File: config.mk
export PLATFORM = ihp-sg13g2
export DESIGN_NAME = spi_slave_core
export DESIGN_NICKNAME = d
export VERILOG_FILES = /design/src/rtl/spi_pkg.sv /design/src/rtl/sync2.sv /design/src/rtl/spi_slave_core.sv
export SDC_FILE = /design/constraint.sdc
export NUM_CORES = 1
export LEC_CHECK = 0
export ABC_AREA = 1
export CAP_MARGIN = 25
export CORE_MARGIN = 18
export CORE_UTILIZATION = 45
export DETAILED_ROUTE_END_ITERATION = 8
export DONT_BUFFER_PORTS = 1
export HOLD_SLACK_MARGIN = 0.03
export SLEW_MARGIN = 10
export SYNTH_ARGS = -nofsm -noshare
export SYNTH_HDL_FRONTEND = slang
export SYNTH_HIERARCHICAL = 1
export SYNTH_SLANG_ARGS = --single-unit
File: constraint.sdc
create_clock -name clk -period 1.75 [get_ports clk]
set_input_delay 0 -clock clk [delete_from_list [all_inputs] [get_ports clk]]
set_output_delay 0 -clock clk [all_outputs]
set_load 0.01 [all_outputs]
File: src/rtl/spi_pkg.sv
// Shared types, mode encodings and edge-selection helper for the SPI slave.
package spi_pkg;

  // {CPOL,CPHA} encodings of the four SPI modes
  localparam logic [1:0] SPI_MODE0 = 2'b00;
  localparam logic [1:0] SPI_MODE1 = 2'b01;
  localparam logic [1:0] SPI_MODE2 = 2'b10;
  localparam logic [1:0] SPI_MODE3 = 2'b11;

  typedef enum logic {
    IDLE,
    ACTIVE
  } state_t;

  // Returns 1 when the sample edge is the rising sclk edge.
  // Leading edge is rising for CPOL=0; sampling on leading needs CPHA=0.
  function automatic logic sample_on_rising(input logic cpol, input logic cpha);
    return (cpol == cpha);
  endfunction

endpackage

File: src/rtl/sync2.sv
// Two-flop synchroniser with asynchronous active-high reset to RST_VAL.
module sync2 #(
  parameter logic RST_VAL = 1'b0
) (
  input  logic clk,
  input  logic rst,
  input  logic d,
  output logic q
);

  logic meta;

  // Double-register the asynchronous input into the clk domain
  always_ff @(posedge clk or posedge rst) begin
    if (rst) begin
      meta <= RST_VAL;
      q    <= RST_VAL;
    end else begin
      meta <= d;
      q    <= meta;
    end
  end

endmodule

File: src/rtl/spi_slave_core.sv
// Oversampling SPI slave: all four modes, configurable width and bit order,
// back-to-back words within one ss window, tx holding register handshake.
module spi_slave_core
  import spi_pkg::*;
#(
  parameter int DATA_W    = 8,
  parameter int CPOL      = 0,
  parameter int CPHA      = 0,
  parameter int MSB_FIRST = 1
) (
  input  logic              clk,
  input  logic              rst,
  input  logic              sclk,
  input  logic              ss,
  input  logic              mosi,
  output logic              miso,
  input  logic [DATA_W-1:0] tx_data,
  input  logic              tx_load,
  output logic              tx_ready,
  output logic [DATA_W-1:0] rx_data,
  output logic              rx_valid,
  output logic              tx_underrun,
  output logic              busy
);

  localparam int              CNT_W       = $clog2(DATA_W);
  localparam logic [CNT_W-1:0] LAST       = CNT_W'(DATA_W - 1);
  localparam logic            SAMPLE_RISE = sample_on_rising(1'(CPOL), 1'(CPHA));

  logic              sclk_s, ss_s, mosi_s, sclk_d;
  state_t            state, state_nxt;
  logic [CNT_W-1:0]  cnt;
  logic [DATA_W-1:0] rx_sh, rx_next;
  logic [DATA_W-1:0] tx_sh, tx_shifted;
  logic [DATA_W-1:0] hold;
  logic              unr_pend;
  logic              rise, fall, sample_ev, shift_ev;
  logic              entry, abort, word_done, start, consume;

  sync2 #(.RST_VAL(1'(CPOL))) u_sync_sclk (.clk(clk), .rst(rst), .d(sclk), .q(sclk_s));
  sync2 #(.RST_VAL(1'b1))     u_sync_ss   (.clk(clk), .rst(rst), .d(ss),   .q(ss_s));
  sync2 #(.RST_VAL(1'b0))     u_sync_mosi (.clk(clk), .rst(rst), .d(mosi), .q(mosi_s));

  // Delayed copy of synchronised sclk for edge detection
  always_ff @(posedge clk or posedge rst) begin
    if (rst) sclk_d <= 1'(CPOL);
    else     sclk_d <= sclk_s;
  end

  // Edge classification, word boundaries and shift-register next values
  always_comb begin
    rise       = sclk_s & ~sclk_d;
    fall       = ~sclk_s & sclk_d;
    sample_ev  = (state == ACTIVE) && !ss_s && (SAMPLE_RISE ? rise : fall);
    shift_ev   = (state == ACTIVE) && !ss_s && (SAMPLE_RISE ? fall : rise);
    entry      = (state == IDLE) && !ss_s;
    abort      = (state == ACTIVE) && ss_s;
    word_done  = sample_ev && (cnt == LAST);
    start      = entry || word_done;
    consume    = start && !tx_ready;
    if (MSB_FIRST != 0) begin
      rx_next    = {rx_sh[DATA_W-2:0], mosi_s};
      tx_shifted = {tx_sh[DATA_W-2:0], 1'b0};
    end else begin
      rx_next    = {mosi_s, rx_sh[DATA_W-1:1]};
      tx_shifted = {1'b0, tx_sh[DATA_W-1:1]};
    end
  end

  // FSM state register
  always_ff @(posedge clk or posedge rst) begin
    if (rst) state <= IDLE;
    else     state <= state_nxt;
  end

  // FSM next state: follows synchronised ss
  always_comb begin
    state_nxt = state;
    case (state)
      IDLE:    if (!ss_s) state_nxt = ACTIVE;
      ACTIVE:  if (ss_s)  state_nxt = IDLE;
      default: state_nxt = IDLE;
    endcase
  end

  // Holding register handshake: a word-start consume takes priority,
  // and a same-cycle load refills the register straight away
  always_ff @(posedge clk or posedge rst) begin
    if (rst) begin
      hold     <= '0;
      tx_ready <= 1'b1;
    end else if (consume) begin
      if (tx_load) hold <= tx_data;
      tx_ready <= !tx_load;
    end else if (tx_load && tx_ready) begin
      hold     <= tx_data;
      tx_ready <= 1'b0;
    end
  end

  // Shift datapath, bit counter, rx word capture and strobes.
  // The next word is preloaded when a word completes so its first bit is on
  // miso before the master samples it; an empty holding register at that
  // point only flags underrun once the master actually clocks that word.
  always_ff @(posedge clk or posedge rst) begin
    if (rst) begin
      cnt         <= '0;
      rx_sh       <= '0;
      tx_sh       <= '0;
      rx_data     <= '0;
      rx_valid    <= 1'b0;
      tx_underrun <= 1'b0;
      unr_pend    <= 1'b0;
    end else begin
      rx_valid    <= 1'b0;
      tx_underrun <= 1'b0;
      if (abort) begin
        cnt      <= '0;
        rx_sh    <= '0;
        tx_sh    <= '0;
        unr_pend <= 1'b0;
      end else begin
        if (start) tx_sh <= tx_ready ? '0 : hold;
        else if (shift_ev && cnt != '0) tx_sh <= tx_shifted;
        if (entry) tx_underrun <= tx_ready;
        if (sample_ev) begin
          rx_sh <= rx_next;
          if (cnt == '0 && unr_pend) begin
            tx_underrun <= 1'b1;
            unr_pend    <= 1'b0;
          end
          if (cnt == LAST) begin
            cnt      <= '0;
            rx_data  <= rx_next;
            rx_valid <= 1'b1;
            unr_pend <= tx_ready;
          end else begin
            cnt <= cnt + 1'b1;
          end
        end
      end
    end
  end

  // Serial output and status
  always_comb begin
    busy = (state == ACTIVE);
    miso = 1'b0;
    if (busy) miso = (MSB_FIRST != 0) ? tx_sh[DATA_W-1] : tx_sh[0];
  end

endmodule

File: ihp-sg13g2_excerpts/config.mk
# From ihp-sg13g2/config.mk (excerpt)
# The design's config.mk overrides what is set with ?=.
export DONT_USE_CELLS += \
sg13g2_lgcp_1 \
sg13g2_sighold \
sg13g2_slgcp_1 \
sg13g2_dfrbp_2
export MIN_ROUTING_LAYER    ?= Metal2
export MAX_ROUTING_LAYER    ?= Metal5
File: ihp-sg13g2_excerpts/tech.lef
# From ihp-sg13g2/lef/sg13g2_tech.lef (excerpt)
LAYER Metal1
  TYPE ROUTING ;
  DIRECTION HORIZONTAL ;
  PITCH 0.42 ;
  WIDTH 0.16 ;
END Metal1
LAYER Metal2
  TYPE ROUTING ;
  DIRECTION VERTICAL ;
  PITCH 0.48 ;
  WIDTH 0.20 ;
END Metal2
LAYER Metal3
  TYPE ROUTING ;
  DIRECTION HORIZONTAL ;
  PITCH 0.42 ;
  WIDTH 0.20 ;
END Metal3
LAYER Metal4
  TYPE ROUTING ;
  DIRECTION VERTICAL ;
  PITCH 0.48 ;
  WIDTH 0.20 ;
END Metal4
LAYER Metal5
  TYPE ROUTING ;
  DIRECTION HORIZONTAL ;
  PITCH 0.42 ;
  WIDTH 0.20 ;
END Metal5
# From ihp-sg13g2/lef/sg13g2_stdcell.lef (excerpt)
SITE CoreSite
  CLASS CORE ;
  SIZE 0.48 BY 3.78 ;
END CoreSite
File: ihp-sg13g2_excerpts/setRC.tcl
# From ihp-sg13g2/setRC.tcl (excerpt)
# kohm/um and pF/um, for estimates until the routed wires are extracted.
set_layer_rc -layer Metal2 -resistance 2.53519E-03 -capacitance 1.69121E-04
set_layer_rc -layer Metal3 -resistance 1.54329E-03 -capacitance 1.82832E-04
set_layer_rc -layer Metal4 -resistance 6.31424E-04 -capacitance 1.66454E-04
set_layer_rc -layer Metal5 -resistance 6.84051E-04 -capacitance 8.57431E-05
set_wire_rc -signal -resistance 2.07259E-03 -capacitance 1.73072E-04
set_wire_rc -clock -resistance 2.48603E-03 -capacitance 1.44812E-04
File: ihp-sg13g2_excerpts/cells.lib
/* Excerpt of the cell library that the flow read, with its values unchanged. Cells: for some kinds
   of gate, the type with the most total area after synthesis of the first run. It also covers part
   of the worst setup path after layout of the first run. Delay tables are given for some arcs of
   that path, cut to the rows and columns near its slews and loads. Other cells, attributes and
   tables are omitted. */
/* ihp-sg13g2/lib/sg13g2_stdcell_typ_1p20V_25C.lib */
library (sg13g2_stdcell_typ_1p20V_25C) {
  delay_model : table_lookup;
  capacitive_load_unit (1,pf);
  leakage_power_unit : "1pW";
  time_unit : "1ns";
  voltage_unit : "1V";
  nom_temperature : 25;
  nom_voltage : 1.2;
  operating_conditions (sg13g2_stdcell_typ_1p20V_25C) {
    process : 1;
    temperature : 25;
    voltage : 1.2;
  }
  lu_table_template (TIMING_DELAY_7x7ds1) {
    variable_1 : input_net_transition;
    variable_2 : total_output_net_capacitance;
  }
  cell (sg13g2_buf_1) {
    area : 7.2576;
    pin (X) {
      direction : "output";
      function : "A";
      timing () {
        related_pin : "A";
        timing_sense : positive_unate;
        timing_type : combinational;
        cell_rise (TIMING_DELAY_7x7ds1) {
          index_1 ("0.0186, 0.0966");
          index_2 ("0.001, 0.0234, 0.039");
          values ( \
            "0.0497009, 0.115315, 0.158891", \
            "0.0829743, 0.149228, 0.192875" \
          );
        }
      }
    }
    pin (A) {
      direction : "input";
      capacitance : 0.00226339;
      rise_capacitance : 0.00229273;
      fall_capacitance : 0.00223405;
    }
  }
  cell (sg13g2_dfrbpq_1) {
    area : 48.9888;
    cell_leakage_power : 510.516;
    pin (Q) {
      direction : "output";
      function : "IQ";
    }
    pin (CLK) {
      direction : "input";
      capacitance : 0.00276968;
      rise_capacitance : 0.00296935;
      fall_capacitance : 0.00253673;
    }
    pin (D) {
      direction : "input";
      capacitance : 0.00141962;
      rise_capacitance : 0.00140953;
      fall_capacitance : 0.00142972;
    }
    pin (RESET_B) {
      direction : "input";
      capacitance : 0.00508666;
      rise_capacitance : 0.00509659;
      fall_capacitance : 0.00507838;
    }
    ff (IQ,IQN) {
      clear : "RESET_B'";
      clocked_on : "CLK";
      next_state : "D";
    }
  }
  cell (sg13g2_inv_1) {
    area : 5.4432;
    cell_leakage_power : 63.0032;
    pin (Y) {
      direction : "output";
      function : "!(A)";
    }
    pin (A) {
      direction : "input";
      capacitance : 0.00286745;
      rise_capacitance : 0.0029192;
      fall_capacitance : 0.00281571;
    }
  }
  cell (sg13g2_inv_2) {
    area : 7.2576;
    pin (Y) {
      direction : "output";
      function : "!(A)";
      timing () {
        related_pin : "A";
        timing_sense : negative_unate;
        timing_type : combinational;
        cell_fall (TIMING_DELAY_7x7ds1) {
          index_1 ("0.0186, 0.0966, 0.174");
          index_2 ("0.001, 0.0468");
          values ( \
            "0.0173028, 0.0716669", \
            "0.0342181, 0.117249", \
            "0.0429622, 0.15119" \
          );
        }
      }
    }
    pin (A) {
      direction : "input";
      capacitance : 0.00567488;
      rise_capacitance : 0.0057764;
      fall_capacitance : 0.00557335;
    }
  }
  cell (sg13g2_nand2_1) {
    area : 7.2576;
    cell_leakage_power : 81.2456;
    pin (Y) {
      direction : "output";
      function : "!(A*B)";
      timing () {
        related_pin : "B";
        timing_sense : negative_unate;
        timing_type : combinational;
        cell_rise (TIMING_DELAY_7x7ds1) {
          index_1 ("0.0186, 0.0966, 0.174");
          index_2 ("0.001, 0.0234");
          values ( \
            "0.0264791, 0.090237", \
            "0.0522366, 0.133473", \
            "0.0659379, 0.1681" \
          );
        }
      }
    }
    pin (A) {
      direction : "input";
      capacitance : 0.00288593;
      rise_capacitance : 0.00292764;
      fall_capacitance : 0.00284422;
    }
    pin (B) {
      direction : "input";
      capacitance : 0.00297812;
      rise_capacitance : 0.00309603;
      fall_capacitance : 0.0028602;
    }
  }
  cell (sg13g2_nor2_1) {
    area : 7.2576;
    cell_leakage_power : 82.9235;
    pin (Y) {
      direction : "output";
      function : "!(A+B)";
    }
    pin (A) {
      direction : "input";
      capacitance : 0.00304068;
      rise_capacitance : 0.00301218;
      fall_capacitance : 0.00306918;
    }
    pin (B) {
      direction : "input";
      capacitance : 0.00291906;
      rise_capacitance : 0.00299277;
      fall_capacitance : 0.00284534;
    }
  }
  cell (sg13g2_nor2_2) {
    area : 10.8864;
    pin (Y) {
      direction : "output";
      function : "!(A+B)";
      timing () {
        related_pin : "A";
        timing_sense : negative_unate;
        timing_type : combinational;
        cell_rise (TIMING_DELAY_7x7ds1) {
          index_1 ("0.0186, 0.0966");
          index_2 ("0.001, 0.0234, 0.039, 0.0648");
          values ( \
            "0.0393946, 0.106203, 0.15156, 0.226241", \
            "0.0627281, 0.136898, 0.183051, 0.258155" \
          );
        }
      }
    }
    pin (A) {
      direction : "input";
      capacitance : 0.00580332;
      rise_capacitance : 0.0057576;
      fall_capacitance : 0.00584904;
    }
    pin (B) {
      direction : "input";
      capacitance : 0.00560432;
      rise_capacitance : 0.00575112;
      fall_capacitance : 0.00545751;
    }
  }
  cell (sg13g2_o21ai_1) {
    area : 9.072;
    cell_leakage_power : 126.64;
    pin (Y) {
      direction : "output";
      function : "!((A1+A2)*B1)";
    }
    pin (A1) {
      direction : "input";
      capacitance : 0.00337155;
      rise_capacitance : 0.00346418;
      fall_capacitance : 0.00327892;
    }
    pin (A2) {
      direction : "input";
      capacitance : 0.0033406;
      rise_capacitance : 0.00352754;
      fall_capacitance : 0.00315366;
    }
    pin (B1) {
      direction : "input";
      capacitance : 0.00320963;
      rise_capacitance : 0.00329962;
      fall_capacitance : 0.00311964;
    }
  }
}
==> The excerpt's cells in the synthesized netlist of the first run <==
{ "synth_cells_by_type": {"columns": ["lib_cell", "n", "total_area_um2"], "rows": [
  ["dfrbpq_1", 46, 2253.5],
  ["nand2_1", 43, 312.1],
  ["nor2_1", 34, 246.8],
  ["o21ai_1", 20, 181.4],
  ["inv_1", 20, 108.9],
  ["inv_2", 8, 58.1],
  ["buf_1", 3, 21.8],
  ["nor2_2", 1, 10.9],
  ["types not in the excerpt (10)", 33, 323.0],
  ["total", 208, 3516.3]
]} }

==> Slew, load and delay along the final worst setup path of the first run <==
With extracted wires. A load is pins plus wire; the timer also models wire resistance, so a delay can differ from the table's value at that load.
{ "layout_launch": {"path_kind": "reg-to-reg", "launch_clk_at_ns": 0.2153} }
{ "layout_path_arcs": {"columns": ["lib_cell", "pins", "edges", "input_wire_delay_ns", "in_slew_ns", "output_load_pF", "cell_delay_ns"], "rows": [
  ["dfrbpq_1", "CLK -> Q", "rise -> rise", 0.0000, 0.0406, 0.0321, 0.2563],
  ["nand2_1", "A -> Y", "rise -> fall", 0.0002, 0.1356, 0.0065, 0.0901],
  ["nor2_2", "A -> Y", "fall -> rise", 0.0001, 0.0664, 0.0301, 0.1444],
  ["nand2_2", "A -> Y", "rise -> fall", 0.0005, 0.1387, 0.0345, 0.1531],
  ["nand2_2", "A -> Y", "fall -> rise", 0.0004, 0.1319, 0.0176, 0.0799],
  ["inv_2", "A -> Y", "rise -> fall", 0.0001, 0.0636, 0.0253, 0.0645],
  ["nand2_2", "A -> Y", "fall -> rise", 0.0003, 0.0524, 0.0142, 0.0504],
  ["buf_1", "A -> X", "rise -> rise", 0.0002, 0.0512, 0.0348, 0.1610],
  ["nand3_1", "A -> Y", "rise -> fall", 0.0005, 0.1473, 0.0049, 0.1078],
  ["nand2_1", "B -> Y", "fall -> rise", 0.0001, 0.0832, 0.0019, 0.0508]
]} }
{ "layout_path_end": {"arrival_ns": 1.3760, "required_ns": 1.8518, "path_slack_ns": 0.4758} }

==> metrics.yaml, run 1 <==
routing:
  vias_per_cell: 5.56
  wl_metal4_um: 82
  finalWirelength_mm: 4.85
  num_vias: 1335
  drt-metal2-wl_mm: 2.37
  route.top_layer_used: "Metal4"
  drt-wirelength-per-cell_um: 20.2
  dr.pass1.iters: 4
  drc: 0
  ant_nets: 0
  wl_metal3_mm: 2.40
  drtIter0Drc: 52
worst_setup_path:
  crit_family: "simple AND/OR/NAND/NOR gates"
  cp_common_cell: "nand2_2"
  setup.worst_path.end: "hold[2]$_DFFE_PP0P_"
  worstSetupPathType: "reg2reg"
  crit_cells: 9
  rrSetupSlack_ns: 0.48
  cp-start-kind: "flip-flop"
  worstPathCellList: "nand2_1 > nor2_2 > nand2_2 > nand2_2 > inv_2 > nand2_2 > buf_1 > nand3_1 > nand2_1"
  cp-startpoint: "busy$_DFF_PP0_"
  cp.required_ns: 1.85
  crit_buf_inv: 2
  cp_max_fo: 8
  cpPeakStageDelay_ns: 0.26
  cp.arrival_ns: 1.38
  crit_slowest_cell: "dfrbpq_1"
  r2r-end: "hold[2]$_DFFE_PP0P_"
  r2r_start: "busy$_DFF_PP0_"
  reg2regPathDepth: 9
  end_kind: "flip-flop"
power_and_ir_drop:
  ir_drop_mv: 2.64
  leakagePower_nw: 250
  p_per_area_nw_per_um2: 542
sta:
  skew_ns: 0.00643
  worstMarginPinSlew_ns: 0.347
  drv_fanout: 0
  setup_violations: 0
  layout_setup_ws_ns: 0.476
  period_share: 0.728
  rsz0062_at_grt: "false"
  timing.fmax_mhz: 785
  hold_violations: 0
  slew_violations: 0
  slew_headroom: 0.862
  tns_ns: 0
  fin_crit_ns: 1.27
layout:
  syn_to_final_growth_pct: 11.7
  stdcell_count: 240
  fin_area_sq_um: 3930
  n_fill_cell: 439
  antenna_cells: 0
  layout.nets: 254
  layout-drive-gt1-share: 0.0958
  final_util: 0.514
global_route:
  antenna_found_initial: 0
  globalRouteOverflowTotal: 0
  track_usage: 0.0482
  grt_max_degree: 10
  grt_pass1_wl_mm: 8.44
  grt_pass1_vias: 1493
logic_synthesis:
  ys_seq_area_frac: 0.641
  synth_area_leaders: "dfrbpq_1 (64%), nand2_1 (8.9%), nor2_1 (7.0%)"
  ys_ff_latch: 46
  synth_comb_area_leader: "simple AND/OR/NAND/NOR gates"
  synth_warnings: 6
  synth_xor_area_frac: 0
  syn_nets: 222
  synth_cells: 208
  ys_types: 18
  avgSynthCellArea_sq_um: 16.9
  synth_top_area_share: 0.641
  synthSimpleGateAreaFrac: 0.241
  mappedNetlistArea_sq_um: 3520
  muxShareOfSynthArea: 0.00516
  yosysTopAreaCell: "dfrbpq_1"
  synth_compound_area_frac: 0.0568
placement:
  place_hpwl_mm: 3.49
  dpl_cell_area_sq_um: 3570
  dp_cells: 215
  gp_congestion: 0.474
  io_buffer_count: 0
  pre_cts_ws_ns: 0.480
cts:
  htreeDepth: 3
  path_clk_slew_ns: 0.04
  cts_tree: "built"
  cts_buffers: 9
  numClockSinks: 46
  cts_resized: 0
  clockBufferDepth: 2
  clkLatencyLatePin_ns: 0.22
  clock-root-buffer: "buf_4"
die:
  dieHeight_um: 124
  start_util: 0.460
  num_io_pins: 27
  dieArea_sq_um: 15500
  die_w_um: 124
  coreArea_sq_um: 7640
  n_tap_cell: 0
  rows: 23
worst_hold_path:
  hold_path.class: "in2reg"
flow_run:
  cap_violations: 0
run_status:
  status: "finished clean"
## layout make-up
cell class	count	area, sq um	share of cell area
repair buffers	25	301	0.0767
inverters	28	167	0.0425
flip-flops and latches	46	2250	0.574
multi-input cells	130	1070	0.271
clock buffers	9	131	0.0333
clock inverters	2	10.9	0.00277
## cell families after synthesis
group / after synthesis
AO/OA/AOI/OAI: 22
multiplexers: 1
flip-flops: 46
buffers and inverters: 32
AND/OR/NAND/NOR: 107
## power breakdown
group	switching, W	internal (W)	total [W]
Clock	0.000207	0.000192	0.000400
Sequential	0.0000364	0.00153	0.00157
Combinational	0.0000886	0.0000728	0.000161
Total	0.000332	0.00180	0.00213
## worst reg2reg max path, stage by stage, from the launching register on
cell and delay, ns:
dfrbpq_1 0.26, nand2_1 0.09, nor2_2 0.14, nand2_2 0.15, nand2_2 0.08, inv_2 0.06
nand2_2 0.05, buf_1 0.16, nand3_1 0.11, nand2_1 0.05
## placed cells by master, fill, tap and decap left out, drive strengths merged
master / instances
nor2: 35
a21oi: 2
and3: 1
nand4: 2
nor2b: 6
dlygate4sd3: 13
inv: 30
dfrbpq: 46
mux2: 1
nand2: 47
nand2b: 1
o21ai: 20
nor3: 2
nand3: 13
buf: 21
## worst min-delay path by stage
stage / endpoint / cells after the start / start / slack, ns
6_report: u_sync_mosi/meta$_DFF_PP0_ / 1 / mosi / 0.17
3_3_place_gp: u_sync_sclk/meta$_DFF_PP0_ / 0 / sclk / 0.03
2_1_floorplan: u_sync_mosi/meta$_DFF_PP0_ / 0 / mosi / 0.03
5_1_grt: u_sync_mosi/meta$_DFF_PP0_ / 1 / mosi / 0.15
4_1_cts: u_sync_mosi/meta$_DFF_PP0_ / 1 / mosi / 0.15
3_5_place_dp: u_sync_sclk/meta$_DFF_PP0_ / 0 / sclk / 0.03
## stage by stage
stage | total power, W | hold slack [ns]
4_1_cts | 0.00215 | 0.152
6_report | 0.00213 | 0.170
2_1_floorplan | 0.00169 | 0.0322
5_1_grt | 0.00222 | 0.147
3_3_place_gp | 0.00173 | 0.0324
3_5_place_dp | 0.00173 | 0.0324
## synth_stat cells
| cell type | instances |
|---|---|
| inv_2 | 8 |
| nand4_1 | 2 |
| nor3_1 | 2 |
| nand3_1 | 13 |
| nand2b_1 | 1 |
| nor2_2 | 1 |
| nand2_1 | 43 |
| a21oi_1 | 2 |
| nor2_1 | 34 |
| and3_1 | 1 |
| mux2_1 | 1 |
| buf_1 | 3 |
| buf_2 | 1 |
| dfrbpq_1 | 46 |
| nor2b_1 | 6 |
| nand2_2 | 4 |
| o21ai_1 | 20 |
| inv_1 | 20 |
## state kept, by name (all words and copies together), names as in the netlist, 3 cells and up
name and flops:
rx_data 8, tx_sh 8, cnt 3, hold 8, rx_sh 7
## what timing repair did
action                                 4_1_cts  5_1_grt
endpoints found under the hold margin       20        0
setup buffers                                0        0
hold buffers                                13        0
## layer usage
metal   vias up  global-route usage
Metal1      749                   -
Metal2      577               0.113
Metal3        9              0.0830
Metal4        0                   0
Metal5        -                   0
Power figures use the tool's default switching activity.
==> run 2: changes to the inputs <==
Settings changed: PLACE_DENSITY from default to 0.65.
Clock period 1.75 ns to 1.1 ns, I/O delays scaled along.
==> metrics.yaml, run 2 (same netlist as run 1, synthesis figures left out) <==
routing:
  drt-wirelength-per-cell_um: 20.8
  drc: 0
  finalWirelength_mm: 5.15
  vias_per_cell: 5.51
  ant_nets: 0
  drtIter0Drc: 56
  num_vias: 1367
  dr.pass1.iters: 4
layout:
  layout.nets: 262
  n_fill_cell: 427
  top_regs: "hold (8), rx_data (8), tx_sh (8)"
  layout_common_cells: "dfrbpq_1 (46), nand2_1 (41), nor2_1 (33)"
  layout-drive-gt1-share: 0.137
  antenna_cells: 0
  syn_to_final_growth_pct: 15.0
  multi_input_area_sq_um: 1080
  final_common_cell: "dfrbpq_1"
  fin_area_sq_um: 4040
  final-seq-area_sq_um: 2250
  stdcell_count: 248
worst_setup_path:
  cp.arrival_ns: 1.12
  end_kind: "flip-flop"
  cp-start-kind: "flip-flop"
  worstSetupPathType: "reg2reg"
  cp.required_ns: 1.21
  cp_max_fo: 6
sta:
  layout_setup_ws_ns: 0.0910
  slew_violations: 0
  timing.fmax_mhz: 991
  period_share: 0.917
  drv_fanout: 0
  fin_crit_ns: 1.01
  setup_violations: 0
  skew_ns: 0.00392
  hold_violations: 0
  rsz0062_at_grt: "true"
  worstMarginPinSlew_ns: 0.214
  slew_headroom: 0.915
  tns_ns: 0
power_and_ir_drop:
  p_comb_frac: 0.083
  p_switching_w: 0.000555
  power_w: 0.00344
  ir_drop_mv: 4.03
  seq_power_share: 0.727
  p_int_w: 0.00288
  p_per_area_nw_per_um2: 850
  swShare: 0.162
  pwr-share-clk: 0.190
  leakagePower_nw: 246
placement:
  gp_congestion: 0.473
  pre_cts_ws_ns: 0.0549
  io_buffer_count: 0
  dpl_cell_area_sq_um: 3630
  place_hpwl_mm: 3.59
  dp_cells: 222
flow_run:
  cap_violations: 0
die:
  rows: 23
  dieArea_sq_um: 15500
  n_tap_cell: 0
  start_util: 0.460
  num_io_pins: 27
  dieHeight_um: 124
  coreArea_sq_um: 7640
  die_w_um: 124
cts:
  cts_tree: "built"
  numClockSinks: 46
  clock-root-buffer: "buf_4"
  clkLatencyLatePin_ns: 0.23
  cts_buffers: 9
  path_clk_slew_ns: 0.04
  clockBufferDepth: 2
  htreeDepth: 3
global_route:
  antenna_found_initial: 0
  grt_max_degree: 10
  grt_pass1_wl_mm: 8.80
  track_usage: 0.0510
  grt_pass1_vias: 1523
  globalRouteOverflowTotal: 0
run_status:
  status: "finished clean"
worst_hold_path:
  hold_path.class: "in2reg"
==> run 2: cell types whose count changed in the layout (fill, tap and decap cells not counted), sizes merged <==
| cell | change |
|---|---|
| buf | +8 |
==> run 2: power by group through the flow <==
stage               Sequential [W]  Clock [W]  Combinational, W
floorplan                  0.00251          0          0.000182
global placement           0.00252          0          0.000232
detailed placement         0.00253          0          0.000236
CTS                        0.00250   0.000679          0.000272
global route               0.00251   0.000742          0.000327
finish                     0.00250   0.000652          0.000285
==> run 2: cell type report <==
type                    count  share of cell area
inverters                  28              0.0417
clock inverters             2             0.00269
flip-flops and latches     46               0.557
clock buffers               9              0.0323
repair buffers             33              0.0996
multi-input cells         130               0.266
==> run 2: final timing paths <==
kind / startpoint / endpoint / slack (ns) / cells after the start
worst max-delay path: u_sync_ss/q$_DFF_PP1_ / tx_sh[4]$_DFFE_PP0P_ / 0.09 / 11
worst min-delay path: mosi / u_sync_mosi/meta$_DFF_PP0_ / 0.16 / 1
worst max register to register: u_sync_ss/q$_DFF_PP1_ / tx_sh[4]$_DFFE_PP0P_ / 0.09 / 11
worst min register to register: u_sync_mosi/meta$_DFF_PP0_ / u_sync_mosi/q$_DFF_PP0_ / 0.20 / 0
max in group asynchronous: rst / tx_sh[3]$_DFFE_PP0P_ / 0.21 / 4
min in group asynchronous: rst / u_sync_mosi/meta$_DFF_PP0_ / 0.36 / 2
==> run 2: critical path, stage by stage, from the launching register on <==
cell and delay [ns]:
dfrbpq_1 0.18, inv_2 0.04, inv_2 0.03, nand2_1 0.04, nor2_2 0.04, nand2_2 0.04
nand2_2 0.08, inv_2 0.08, nand2_1 0.18, nor2_1 0.10, nor2_1 0.05, nor2_1 0.04
==> run 2: stage by stage <==
step                hold slack, ns  utilization
finish                       0.159        0.529
global route                 0.138        0.529
CTS                          0.146        0.522
detailed placement          0.0324        0.476
global placement            0.0324        0.476
floorplan                   0.0322            -
==> run 2: what timing repair did <==
action,CTS,global route
setup buffers,0,2
resized for setup,0,7
setup endpoints to repair,0,22
hold endpoints to repair,21,0
hold buffers,13,0
==> run 2: metal layers <==
| metal | routed length, um | GRT usage |
|---|---|---|
| Metal5 | 0 | 0 |
| Metal4 | 37 | 0.000306 |
| Metal2 | 2640 | 0.122 |
| Metal3 | 2470 | 0.0862 |
==> run 3: changes to the inputs <==
Settings changed: CORE_ASPECT_RATIO from default to 1.1.
==> metrics.yaml, run 3 (same netlist as run 1, synthesis figures left out) <==
placement:
  gp_congestion: 0.481
  place_hpwl_mm: 3.59
  dp_cells: 222
  io_buffer_count: 0
sta:
  slew_headroom: 0.904
  timing.fmax_mhz: 1010
  drv_fanout: 0
  hold_ws_ns: 0.159
  slew_violations: 0
  worstMarginPinSlew_ns: 0.241
  setup_violations: 0
  hold_violations: 0
  skew_ns: 0.00329
  fin_crit_ns: 0.991
  period_share: 0.901
  rsz0062_at_grt: "true"
routing:
  drtIter0Drc: 86
  wl_metal4_um: 88
  drc: 0
  dr.pass1.iters: 4
  ant_nets: 0
  num_vias: 1363
  drt-wirelength-per-cell_um: 19.7
  wl_metal3_mm: 2.20
  vias_per_cell: 5.41
  finalWirelength_mm: 4.96
  drt-metal2-wl_mm: 2.67
cts:
  path_clk_slew_ns: 0.04
  cts_buffers: 9
  numClockSinks: 46
  htreeDepth: 3
  clock-root-buffer: "buf_4"
  clockBufferDepth: 2
  cts_tree: "built"
  clkLatencyLatePin_ns: 0.23
global_route:
  antenna_found_initial: 0
  grt_util_metal4: 0
  grt_busiest_layer: "Metal2"
  grt_pass1_vias: 1427
  grt_max_degree: 10
  globalRouteOverflowTotal: 0
  grtUsagemetal2: 0.130
  grt_pass1_wl_mm: 8.25
  gr-usage-metal3: 0.0768
  track_usage: 0.0500
worst_setup_path:
  cp.required_ns: 1.21
  worstPathCellList: "inv_2 > inv_2 > nand2_1 > nor2_2 > nand2_2 > nand2_2 > inv_2 > nand2_2 > buf_2 > nand3_1 > nand2_1"
  cp.arrival_ns: 1.11
  cp-start-kind: "flip-flop"
  r2r_start: "u_sync_ss/q$_DFF_PP1_"
  crit_slowest_cell: "dfrbpq_1"
  cp-startpoint: "u_sync_ss/q$_DFF_PP1_"
  worstSetupPathType: "reg2reg"
  cp_max_fo: 8
  cpPeakStageDelay_ns: 0.18
  end_kind: "flip-flop"
power_and_ir_drop:
  ir_drop_mv: 5.74
  leakagePower_nw: 241
  p_per_area_nw_per_um2: 850
die:
  num_io_pins: 27
  coreArea_sq_um: 7620
  dieHeight_um: 129
  start_util: 0.461
  rows: 24
  n_tap_cell: 0
  die_w_um: 120
  dieArea_sq_um: 15500
layout:
  top_regs: "hold (8), rx_data (8), tx_sh (8)"
  antenna_cells: 0
  stdcell_count: 252
  final_common_cell: "dfrbpq_1"
  layout.nets: 266
  layout_common_cells: "dfrbpq_1 (44), nand2_1 (42), nor2_1 (33)"
  syn_to_final_growth_pct: 14.8
  final_util: 0.530
  layout-drive-gt1-share: 0.119
worst_hold_path:
  min_from: "sclk"
  hold_path.class: "in2reg"
run_status:
  status: "finished clean"
flow_run:
  cap_violations: 0
-- run 3: cell count changes in the layout (fill, tap and decap cells not counted), moves of 2 or more --
cell      delta
dfrbpq_2     +2
buf_4        -2
buf_1        +8
dfrbpq_1     -2
-- run 3: worst paths after layout --
check                      cells after the start  slack, ns                          to
hold reg to reg                                0       0.20     u_sync_mosi/q$_DFF_PP0_
min in group asynchronous                      2       0.36  u_sync_sclk/meta$_DFF_PP0_
max in group asynchronous                      3       0.29        tx_sh[4]$_DFFE_PP0P_
setup / recovery                              11       0.11         hold[0]$_DFFE_PP0P_
setup reg to reg                              11       0.11         hold[0]$_DFFE_PP0P_
hold / removal                                 1       0.16  u_sync_sclk/meta$_DFF_PP0_
-- run 3: power by group --
group          switching [W]  total [W]  internal, W
clock               0.000341   0.000647     0.000306
sequential         0.0000567    0.00250      0.00244
combinational       0.000151   0.000283     0.000132
-- run 3: timing repair --
| action | in CTS | in global routing |
|---|---|---|
| setup endpoints to repair | 0 | 29 |
| setup buffers | 0 | 5 |
| resized for setup | 0 | 8 |
| hold buffers | 13 | 0 |
| endpoints found under the hold margin | 19 | 0 |
-- run 3: critical path: cells and delay by family, from the launching register on --
family,cells,cell delay [ns]
simple gates,7,0.46
flops,1,0.18
buf+inv,4,0.25
-- run 3: cell type report --
cell class	count	area, sq um
fill	440	3580
sequential	46	2260
multi-input combinational	130	1070
timing repair buffer	37	399
inverter	28	167
clock buffer	9	131
clock inverter	2	10.9
-- run 3: routing by layer --
metal / vias to the layer above / part of all wire
Metal5: - / 0
Metal1: 771 / -
Metal2: 578 / 0.54
Metal3: 14 / 0.44
Metal4: 0 / 0.018
-- run 3: metrics by stage --
| step | setup slack, ns | area [sq um] | TNS, ns | power, W |
|---|---|---|---|---|
| after global routing | -0.00727 | 4040 | -0.00727 | 0.00358 |
| final | 0.109 | 4040 | 0 | 0.00343 |
| after floorplan | 0.0230 | 3520 | 0 | 0.00269 |
| after detailed placement | 0.0338 | 3620 | 0 | 0.00275 |
| after CTS | 0.0209 | 3970 | 0 | 0.00343 |
| after global placement | 0.0683 | 3620 | 0 | 0.00275 |
